**src/rtl/arb_pkg.sv**
```systemverilog
// rtl/arb_pkg.sv - shared types and constants for the memory port arbiter
package arb_pkg;

  typedef enum logic {IDLE, BUSY} arb_state_t;

  localparam logic [1:0] SEL_IDLE = 2'b11;
  localparam int         NUM_REQ  = 3;

  function automatic logic [NUM_REQ-1:0] onehot(input logic [1:0] idx);
    logic [NUM_REQ-1:0] v;
    v = '0;
    if (idx < 2'(NUM_REQ)) v[idx] = 1'b1;
    return v;
  endfunction

endpackage

```
**src/rtl/rr_pick.sv**
```systemverilog
// rtl/rr_pick.sv - combinational round-robin winner selection over three requesters
module rr_pick
  import arb_pkg::*;
(
  input  logic [NUM_REQ-1:0] req,
  input  logic [1:0]         rr_ptr,
  output logic               any,
  output logic [1:0]         winner
);

  logic [1:0] base;
  logic [2:0] idx;

  // Scan from the farthest slot back to rr_ptr so the closest set bit wins.
  always_comb begin
    any    = |req;
    winner = 2'd0;
    base   = (rr_ptr == 2'd3) ? 2'd0 : rr_ptr;
    idx    = 3'd0;
    for (int i = NUM_REQ - 1; i >= 0; i--) begin
      idx = {1'b0, base} + 3'(i);
      if (idx >= 3'(NUM_REQ)) idx = idx - 3'(NUM_REQ);
      if (req[idx[1:0]]) winner = idx[1:0];
    end
  end

endmodule

```
**src/rtl/mem_port_arbiter.sv**
```systemverilog
// rtl/mem_port_arbiter.sv - round-robin arbiter for one shared data-memory port
// Optional abort of stalled accesses enabled by defining ARB_TIMEOUT_EN.
module mem_port_arbiter
  import arb_pkg::*;
#(
  parameter int TIMEOUT_CYCLES = 16
) (
  input  logic               clk,
  input  logic               rst,
  input  logic [NUM_REQ-1:0] req,
  input  logic [NUM_REQ-1:0] req_we,
  output logic [NUM_REQ-1:0] gnt,
  output logic [NUM_REQ-1:0] done,
  output logic [1:0]         sel2,
  output logic               mem_valid,
  output logic               mem_we,
  input  logic               mem_ready,
  output logic               busy,
  output logic               err
);

  arb_state_t         state_q, state_d;
  logic [1:0]         winner_q, winner_d;
  logic [1:0]         rr_ptr_q, rr_ptr_d;
  logic [NUM_REQ-1:0] gnt_d, done_d;
  logic [1:0]         sel2_d;
  logic               mem_valid_d, mem_we_d, busy_d, err_d;
  logic               pick_any;
  logic [1:0]         pick_winner;
  logic               timeout_hit;

  rr_pick u_rr_pick (
    .req    (req),
    .rr_ptr (rr_ptr_q),
    .any    (pick_any),
    .winner (pick_winner)
  );

`ifdef ARB_TIMEOUT_EN
  localparam int CNT_W = ($clog2(TIMEOUT_CYCLES) > 5) ? $clog2(TIMEOUT_CYCLES) : 5;

  logic [CNT_W-1:0] cnt_q, cnt_d;

  // Held at zero while idle so every grant starts a fresh count.
  always_comb begin
    cnt_d       = '0;
    timeout_hit = 1'b0;
    if (state_q == BUSY) begin
      timeout_hit = (cnt_q == CNT_W'(TIMEOUT_CYCLES - 1));
      cnt_d       = mem_ready ? cnt_q : cnt_q + 1'b1;
    end
  end

  always_ff @(posedge clk) begin
    if (rst) cnt_q <= '0;
    else     cnt_q <= cnt_d;
  end
`else
  localparam int unused_timeout_cycles = TIMEOUT_CYCLES;

  assign timeout_hit = 1'b0;
`endif

  always_comb begin
    state_d     = state_q;
    winner_d    = winner_q;
    rr_ptr_d    = rr_ptr_q;
    gnt_d       = gnt;
    sel2_d      = sel2;
    mem_valid_d = mem_valid;
    mem_we_d    = mem_we;
    busy_d      = busy;
    done_d      = '0;
    err_d       = 1'b0;
    case (state_q)
      IDLE: begin
        if (pick_any) begin
          state_d     = BUSY;
          winner_d    = pick_winner;
          gnt_d       = onehot(pick_winner);
          sel2_d      = pick_winner;
          mem_valid_d = 1'b1;
          mem_we_d    = req_we[pick_winner];
          busy_d      = 1'b1;
        end
      end
      BUSY: begin
        // A real completion in the deadline cycle takes precedence over the abort.
        if (mem_ready || timeout_hit) begin
          state_d     = IDLE;
          done_d      = onehot(winner_q);
          err_d       = ~mem_ready;
          gnt_d       = '0;
          sel2_d      = SEL_IDLE;
          mem_valid_d = 1'b0;
          mem_we_d    = 1'b0;
          busy_d      = 1'b0;
          rr_ptr_d    = (winner_q == 2'd2) ? 2'd0 : winner_q + 2'd1;
        end
      end
      default: state_d = IDLE;
    endcase
  end

  always_ff @(posedge clk) begin
    if (rst) begin
      state_q   <= IDLE;
      winner_q  <= 2'd0;
      rr_ptr_q  <= 2'd0;
      gnt       <= '0;
      done      <= '0;
      sel2      <= SEL_IDLE;
      mem_valid <= 1'b0;
      mem_we    <= 1'b0;
      busy      <= 1'b0;
      err       <= 1'b0;
    end else begin
      state_q   <= state_d;
      winner_q  <= winner_d;
      rr_ptr_q  <= rr_ptr_d;
      gnt       <= gnt_d;
      done      <= done_d;
      sel2      <= sel2_d;
      mem_valid <= mem_valid_d;
      mem_we    <= mem_we_d;
      busy      <= busy_d;
      err       <= err_d;
    end
  end

endmodule

```
**config.mk**
```make
export PLATFORM = asap7
export DESIGN_NAME = mem_port_arbiter
export DESIGN_NICKNAME = d
export VERILOG_FILES = /design/src/rtl/arb_pkg.sv /design/src/rtl/rr_pick.sv /design/src/rtl/mem_port_arbiter.sv
export SDC_FILE = /design/constraint.sdc
export NUM_CORES = 1
export LEC_CHECK = 0
export ABC_AREA = 1
export BUFFER_PORTS_ARGS = -buffer_cell BUFx2_ASAP7_75t_R
export CORE_MARGIN = 1.5
export CORE_UTILIZATION = 34
export CORNER = BC
export DETAILED_ROUTE_END_ITERATION = 8
export MAX_ROUTING_LAYER = M5
export PLACE_DENSITY_LB_ADDON = 0.2
export REMOVE_ABC_BUFFERS = 1
export SLEW_MARGIN = 40
export SYNTH_ARGS = -nofsm -noshare
export SYNTH_HDL_FRONTEND = slang
export SYNTH_HIERARCHICAL = 1
export SYNTH_MINIMUM_KEEP_SIZE = 0
export SYNTH_SLANG_ARGS = --single-unit
export TNS_END_PERCENT = 100
```
**constraint.sdc**
```tcl
# times in ps, capacitances in fF
create_clock -name clk -period 260 [get_ports clk]
set_clock_uncertainty 15 [all_clocks]
set_input_delay 65 -clock clk [delete_from_list [all_inputs] [get_ports clk]]
set_output_delay 65 -clock clk [all_outputs]
set_load 5 [all_outputs]
```
# After elaboration in Yosys (flattened, before gate mapping)
# Index checks and enable logic that the tools add are counted.
dict set report totals {
  in_bits 9
  out_inout_bits 12
  regBits 16
}
dict set report classes {
  addsub 6
  n_bitwise 3
  reduce_logical 8
  magnitude_cmp 12
  muxes 35
  n_eq_ne 4
}
# cell count
set ops {}
lappend ops {{2-bit two-way mux} 10}
lappend ops {{2-bit by 3-bit < comparator with 1-bit output (second input constant)} 5}
lappend ops {{1-bit two-way mux} 11}
lappend ops {{3-bit two-way mux} 3}
lappend ops {{1-bit binary-select mux with 2-bit select} 4}
lappend ops {{3-bit by 2-bit >= comparator with 1-bit output (second input constant)} 2}
lappend ops {{1-bit case mux with 2 select lines} 3}
lappend ops {{3-bit case mux with 2 select lines} 1}
lappend ops {{2-bit AND reduction} 3}
lappend ops {{3-bit OR reduction} 2}
lappend ops {{2-bit subtractor (second input constant)} 3}
lappend ops {{1-bit demux with 2-bit select} 2}
lappend ops {{2-bit == test (second input constant)} 2}
lappend ops {{2-bit by 1-bit >= comparator with 1-bit output (second input constant)} 2}
lappend ops {{2-bit < comparator (second input constant)} 2}
lappend ops {{2-bit != test (second input constant)} 2}
lappend ops {{2-bit case mux with 2 select lines} 1}
lappend ops {{4-bit OR reduction} 1}
lappend ops {{2-bit by 1-bit adder with 3-bit output (second input constant)} 1}
lappend ops {{2-bit by 2-bit adder with 3-bit output (second input constant)} 1}
lappend ops {{1-bit inverter} 3}
lappend ops {{2-bit by 1-bit adder with 2-bit output (second input constant)} 1}
lappend ops {{2-bit >= comparator (second input constant)} 1}
lappend ops {{1-bit logical AND} 2}

# Depth between registers and ports, before layout
# Gate-level depths: netlist (run 1).
dict set report logic_depth {
  depth_word 17
  ltp_mapped 10
  ltp_nobuf 10
}

# Hierarchy
# The synthesis (run 1) kept the hierarchy.
# module cells_each instances area_each_um2
set modules_own_cells {}
lappend modules_own_cells {mem_port_arbiter 83 1 10.075}
lappend modules_own_cells {rr_pick 16 1 1.545}

# Least setup slack after synthesis (run 1)
# Ideal clock, no wire load.
dict set report synth_timing {
  kind {input port to flip-flop}
  from {input port req[1]}
  to {register mem_we}
  required_time_ps 233.8
  path_buffers 0
  slack_ps 55.4
  arrival_ps 178.4
  stages 8
  cell_sequence {INVx1 AOI21x1 OAI21x1 AOI21x1 INVx1 OR2x2 NAND3x1 AOI21x1}
}
dict set report synth_between {
  elab_chain_len 9
}
# element line
set synth_lines {}
lappend synth_lines {{start, declared} mem_port_arbiter.sv:10} ;# input logic [NUM_REQ-1:0] req,
lappend synth_lines {{1-bit binary-select mux with 2-bit select} rr_pick.sv:23} ;# if (req[idx[1:0]]) winner = idx[1:0];
lappend synth_lines {{1-bit two-way mux (implied by the code)} rr_pick.sv:23}
lappend synth_lines {{2-bit two-way mux (2 in series)} rr_pick.sv:23}
lappend synth_lines {{2-bit two-way mux (*)} rr_pick.sv:23}
lappend synth_lines {{via pick_winner[0]} mem_port_arbiter.sv:29} ;# logic [1:0] pick_winner;
lappend synth_lines {{1-bit binary-select mux with 2-bit select (*)} mem_port_arbiter.sv:83} ;# mem_we_d = req_we[pick_winner];
lappend synth_lines {{1-bit two-way mux (implied by the code) (*)} mem_port_arbiter.sv:83}
lappend synth_lines {{1-bit two-way mux (*)} mem_port_arbiter.sv:77} ;# if (pick_any) begin
lappend synth_lines {{1-bit case mux with 2 select lines (*)} mem_port_arbiter.sv:75} ;# case (state_q)
lappend synth_lines {{end signal, assigned} mem_port_arbiter.sv:125} ;# mem_we <= mem_we_d;
lappend synth_lines {{end, declared} mem_port_arbiter.sv:16} ;# output logic mem_we,
# Mark *: on every way through the listed nets, which the timed path passes. The rest lies on a longest branch. The select of a mux whose other input is x is not followed.
# A chain may end at the register's enable or synchronous reset.

# Final worst setup path (run 1)
dict set report layout_timing {
  from {register rr_ptr_q[0]}
  to {register mem_we}
}
dict set report layout_between {
  elab_chain_len 14
}
# element line
set layout_lines {}
lappend layout_lines {{start, declared} mem_port_arbiter.sv:24} ;# logic [1:0] rr_ptr_q, rr_ptr_d;
lappend layout_lines {{start signal, assigned} mem_port_arbiter.sv:120} ;# rr_ptr_q <= rr_ptr_d;
lappend layout_lines {{2-bit == test} rr_pick.sv:18} ;# base = (rr_ptr == 2'd3) ? 2'd0 : rr_ptr;
lappend layout_lines {{2-bit two-way mux (*)} rr_pick.sv:18}
lappend layout_lines {{2-bit by 2-bit adder with 3-bit output} rr_pick.sv:21} ;# idx = {1'b0, base} + 3'(i);
lappend layout_lines {{3-bit by 2-bit >= comparator with 1-bit output or 2-bit subtractor (tied branches)} rr_pick.sv:22} ;# if (idx >= 3'(NUM_REQ)) idx = idx - 3'(NUM_REQ);
lappend layout_lines {{2-bit two-way mux} rr_pick.sv:22}
lappend layout_lines {{1-bit binary-select mux with 2-bit select} rr_pick.sv:23}
lappend layout_lines {{1-bit two-way mux (implied by the code)} rr_pick.sv:23}
lappend layout_lines {{2-bit two-way mux (2 in series)} rr_pick.sv:23}
lappend layout_lines {{2-bit two-way mux (*)} rr_pick.sv:23}
lappend layout_lines {{via pick_winner[0]} mem_port_arbiter.sv:29}
lappend layout_lines {{1-bit binary-select mux with 2-bit select (*)} mem_port_arbiter.sv:83}
lappend layout_lines {{1-bit two-way mux (implied by the code) (*)} mem_port_arbiter.sv:83}
lappend layout_lines {{1-bit two-way mux (*)} mem_port_arbiter.sv:77}
lappend layout_lines {{1-bit case mux with 2 select lines (*)} mem_port_arbiter.sv:75}
# Marked as above.

==> results of run 1 <==
cell families (layout without fill, tap and decap cells):
family          count (synthesis)  in the layout  share of synthesized area
other cells                     1              1                    0.00376
xor+xnor                        1              1                     0.0151
compound gates                 21             21                      0.192
buf+inv                        30             52                      0.127
simple gates                   30             30                      0.261
flops                          16             16                      0.402
per-layer routing:
layer	track usage	routed length, µm	up-vias
M4	0.0206	15	10
M6	-	0	0
M2	0.0686	81	355
M3	0.0524	71	37
M5	0.0109	8	0
M1	-	-	335
M7	-	0	-
layout by cell type (no fill, tap or decap), types with 2 or more instances in the layout:
cell type   n
AND2x2      3
AND3x1      3
AO21x1      4
AOI21x1     4
BUFx2      23
DFFHQNx1   16
INVx1      26
INVx2       2
NAND2x1     5
NAND3x1     3
NOR2x1     12
OA21x2      6
OAI21x1     6
stage by stage:
stage	instances	instance area (µm²)
after floorplan	97	11.4
after global placement	159	14.1
after detailed placement	159	14.1
after CTS	163	14.4
after global routing	163	14.4
final	163	14.4
power groups by stage:
stage                     clock, mW  sequential (mW)  combinational, mW
after global placement            0            0.108             0.0557
after global routing         0.0594            0.105             0.0580
after CTS                    0.0564            0.105             0.0559
final                        0.0546            0.105             0.0551
after detailed placement          0            0.108             0.0557
after floorplan                   0            0.108             0.0437
worst min-delay path by stage:
stage            start       to  slack, ps  cells past startpoint
2_1_floorplan  sel2[0]  sel2[0]         19                      1
3_3_place_gp   sel2[0]  sel2[0]         20                      1
3_5_place_dp   sel2[0]  sel2[0]         21                      1
4_1_cts        sel2[0]  sel2[0]         21                      1
5_1_grt        sel2[0]  sel2[0]         23                      1
6_report       sel2[0]  sel2[0]         21                      1
cell usage after synthesis:
cell	number	area share
AND2x2	3	0.023
AND3x1	3	0.023
AO21x1	4	0.030
AO21x2	1	0.0088
AOI21x1	4	0.040
BUFx2	1	0.0063
BUFx6f	1	0.013
DFFHQNx1	16	0.40
INVx1	26	0.098
INVx2	2	0.010
NAND2x1	5	0.038
NAND2x2	1	0.013
NAND3x1	3	0.041
NOR2x1	12	0.090
NOR2x2	1	0.013
NOR3x1	1	0.014
OA21x2	6	0.053
OAI21x1	6	0.060
OR2x2	1	0.0075
TIELOx1	1	0.0038
XOR2x1	1	0.015
state kept, by name (all words and copies together) (netlist names):
name / flops
gnt: 3
err: 1
winner_q: 2
state_q: 1
sel2: 2
busy: 1
rr_ptr_q: 2
mem_we: 1
done: 3
final cells by class:
class	count	area, µm²	area share
clock buffers	4	0.335	0.0233
inverters	28	1.25	0.0870
multi-input cells	52	5.44	0.377
flip-flops and latches	16	4.67	0.324
well taps	42	1.22	0.0849
tie cells	1	0.0437	0.00303
repair buffers	20	1.46	0.101
==> summary.md, run 1 <==
| Metric | Value |
|---|---|
| Buf/Inv on CP | 2 |
| Synthesis-to-layout area growth | 24.1% |
| Num CTS Buffers | 3 |
| Critical path class | flop to flop |
| Total gr overflow | 0 |
| Fin crit share | 0.772 |
| Pwr Total | 214 µW |
| Worst reg-to-reg setup slack | 59 ps |
| Root buf cell | BUFx2 |
| Sink Count | 16 |
| Vias in the first global route | 772 |
| Post-synthesis sequential area ratio | 0.402 |
| Number of synthesized register bits | 16 |
| Post-cts sizing count | 0 |
| Fmax | 4980 MHz |
| Initial DRC count | 20 |
| Total core area | 33.1 µm² |
| Crit path capture type | flop |
| ANT nets after route | 0 |
| Status | finished, final reports clean |
| CTS H-tree depth | 1 |
| Final Util | 0.436 |
| Worst VDD drop | about 6.6 mV |
| Pins Over Slew Limit | 0 |
| Layout Nets | 131 |
| Crit start category | flop |
| WP data required | 277 ps |
| DP HPWL | roughly 150 µm |
| ANT cells | 0 |
| FF-to-FF path depth | 8 |
| CP max-delay cell | DFFHQNx1 |
| P_sw | 68.2 µW |
| Wire per inst | roughly 1.1 µm |
| Total wire length | around 180 µm |
| Worst Path Max Fanout | 5 |
| Post-synthesis cell type count | 21 |
| Critical-path cell list | INVx1 > XOR2x1 > NOR2x1 > AOI21x1 > INVx1 > OR2x2 > NAND3x1 > AOI21x1 |
| Max Root-Sink Buffers | 2 |
| Clock latency on the worst-skew pair | 32 ps |
| Clock power frac | 0.255 |
| Setup TNS | 0 ps |
| # rows | 21 |
| Reg clk slew, reported paths | between 20 and 25 ps |
| Reg power frac | 0.488 |
| CP top delay family | simple AND/OR/NAND/NOR gates |
| GRT Total Usage | 0.0402 |
| Vias per Instance | ~4.5 |
| Placer Congestion | 0.522 |
| Top Ports | 21 |
| Hold Path Class | flop to flop |
| Switching power share of the total | 0.318 |
| Comb pwr share | 0.257 |
| Power Dens Cells | 14900 nW/µm² |
| Mapped cell area | 11.6 µm² |
| FF-to-FF End | mem_we |
| Total die area | 78.3 µm² |
| Starting Density | 0.351 |
| Synth Warn # | 33 |
| Fill cell count | 178 |
| Via count | 737 |
| Avg Cell Area, Syn | 0.117 µm² |
| Pre-antenna DRT Iters | 4 |
| WHS | between 20 and 25 ps |
| Total leakage power | 7.89 nW |
| Fin worst setup slack | 59.3 ps |
| Final setup fails | 0 |
| Share of cells above drive strength 1 | 0.322 |
| Global-route wire length before repair | 310 µm |
| Arrival time at the worst endpoint | 218 ps |
| # port buffers | 20 |
| Crit-path max cell delay | 37 ps |
| Post-CTS setup buffers | 0 |
| RSZ-0062 raised after global routing | no |
| CP Capture Point | mem_we |
| Crit path depth | 8 |
| Chip height | 8.85 µm |
| Power Internal | 146 µW |
| DRC | 0 |
| Minimum clock period | 201 ps |
| Die width | 8.85 µm |
| Critical R2R Launch | rr_ptr_q[0] |
| Worst slew margin | 0.804 |
| MaxCap Viol Count | 0 |
| Slew @ Worst Pin | 62.6 ps |
| Critical Path Source | rr_ptr_q[0] |
| CTS tree | built |
| Largest net degree at the start of global routing | 10 |
| Setup Slack @ Placement | roughly 32 ps |
| Final Hold Vio Count | 0 |
| Hold_buf cts | 0 |
| Gate Count Post-Synth | slightly below 100 |
Note: power is estimated with default switching activity, not from simulation.
==> inputs of run 2 (changes only) <==
==> constraint.sdc (replaced) <==
# times in ps, capacitances in fF
create_clock -name clk -period 170 [get_ports clk]
set_clock_uncertainty 15 [all_clocks]
set_input_delay 42.5 -clock clk [delete_from_list [all_inputs] [get_ports clk]]
set_output_delay 42.5 -clock clk [all_outputs]
set_load 5 [all_outputs]
==> summary.md, run 2 (synthesized netlist as in run 1, its figures left out) <==
| Metric | Value |
|---|---|
| Status | finished, violations left |
| Violated checks | negative setup slack |
| Crit path capture type | flop |
| WHS | about 4.4 ps |
| Slew @ Worst Pin | 61.9 ps |
| Commonest cells after routing, fill and taps aside | BUFx2, INVx1, DFFHQNx1 |
| Largest net degree at the start of global routing | 9 |
| Sink Count | 16 |
| ANT nets after route | 0 |
| Crit-path most repeated cell | AOI21x1 |
| Final Hold Vio Count | 0 |
| Fin area | 15.1 µm² |
| Root buf cell | BUFx2 |
| Initial DRC count | 9 |
| Fin crit share | 1.06 |
| Layout Nets | 139 |
| # placed instances | around 170 |
| ANT cells | 0 |
| Clock latency on the worst-skew pair | 32 ps |
| Power Dens Cells | between 20000 and 25000 nW/µm² |
| Setup Slack @ Placement | -22.1 ps |
| Total wire length | 195 µm |
| CTS H-tree depth | 1 |
| Total die area | 78.3 µm² |
| Fin worst setup slack | -10.4 ps |
| CTS tree | built |
| Crit start category | flop |
| Num CTS Buffers | 3 |
| RSZ-0062 raised after global routing | yes |
| # port buffers | 20 |
| M4 WL | around 13 µm |
| Worst VDD drop | 10.4 mV |
| Setup TNS | -36.9 ps |
| # rows | 21 |
| Wire per inst | about 1.1 µm |
| Crit-path max cell delay | 41 ps |
| MaxCap Viol Count | 0 |
| Worst slew margin | 0.806 |
| Final setup fails | 6 |
| Fmax | 5540 MHz |
| Critical-path cell list | INVx2 > XOR2x1 > OAI21x1 > NOR2x1 > INVx1 > NAND2x1 > AOI21x1 > NAND3x1 > AOI21x1 |
| Pwr Total | 322 µW |
| Minimum clock period | 180 ps |
| Total core area | 33.1 µm² |
| Reg clk slew, reported paths | 20 ps |
| Pre-antenna DRT Iters | 5 |
| Commonest non-fill, non-tap cell in the layout | BUFx2 |
| Vias per Instance | 4.67 |
| Max Root-Sink Buffers | 2 |
| Total gr overflow | 0 |
| Total leakage power | between 8 and 9 nW |
| Share of cells above drive strength 1 | 0.391 |
| Final Util | 0.458 |
| Via count | 794 |
| Global-route wire length before repair | ~320 µm |
| DRC | 0 |
| M2 WL | 93 µm |
| Hold_buf cts | 0 |
| Hold Path Class | input port to flop |
| Arrival time at the worst endpoint | ~190 ps |
| Starting Density | 0.351 |
| Biggest regs | done: 3 flops, gnt: 3 flops |
| WP data required | 180 ps |
| Critical path class | flop to flop |
| Pins Over Slew Limit | 0 |
| Chip height | 8.85 µm |
| Post-Layout Cell Count | 170 |
| Die width | about 8.8 µm |
| Worst Path Max Fanout | 4 |
| GRT Total Usage | 0.0431 |
| M3 WL | 80 µm |
| Top Ports | 21 |
| Placer Congestion | 0.519 |
| Vias in the first global route | ~770 |
| Placement Cell Area | around 15 µm² |
| DP HPWL | about 170 µm |
| CP max-delay cell | DFFHQNx1 |
| Synthesis-to-layout area growth | 30.2% |
[run 2: metal layers]
layer | vias to the layer above | part of all wire | track usage
M1 | 350 | - | -
M2 | 399 | 0.48 | 0.0758
M3 | 34 | 0.41 | 0.0544
M4 | 11 | 0.067 | 0.0174
M5 | 0 | 0.036 | 0.0163
M6 | 0 | 0 | -
M7 | - | 0 | -
[run 2: repair_timing]
action                                  in CTS  in global routing
setup buffers                                1                  0
endpoints found under the setup margin       8                  8
endpoints found under the hold margin        0                  0
pin swaps                                    8                  3
gates cloned                                 0                  0
resized for setup                            3                  2
[run 2: final timing paths]
path,slack (ps),depth (start not counted),endpoint,start
worst max-delay path,-10,9,mem_we,rr_ptr_q[1]
worst min-delay path,4,2,mem_we,rst
worst max register to register,-10,9,mem_we,rr_ptr_q[1]
worst min register to register,20,1,sel2[0],sel2[0]
[run 2: report_power, final]
part / internal, mW / switching (mW) / total, mW
clock: 0.0241 / 0.0431 / 0.0672
combinational: 0.0390 / 0.0552 / 0.0942
sequential: 0.153 / 0.00690 / 0.160
total: 0.216 / 0.105 / 0.322
[run 2: final cells by class]
class | instances | area [µm²]
well taps | 42 | 1.22
inverters | 28 | 1.33
repair buffers | 28 | 2.22
tie cells | 1 | 0.0437
fillers | 191 | 17.9
flip-flops and latches | 16 | 4.67
clock buffers | 3 | 0.219
multi-input cells | 52 | 5.44
[run 2: worst max-delay path, delay by kind of cell, from the launching register on]
family | cells | cell delay (ps)
compound gates | 3 | 36
xor+xnor | 1 | 24
buf+inv | 2 | 21
flops | 1 | 41
simple gates | 3 | 35
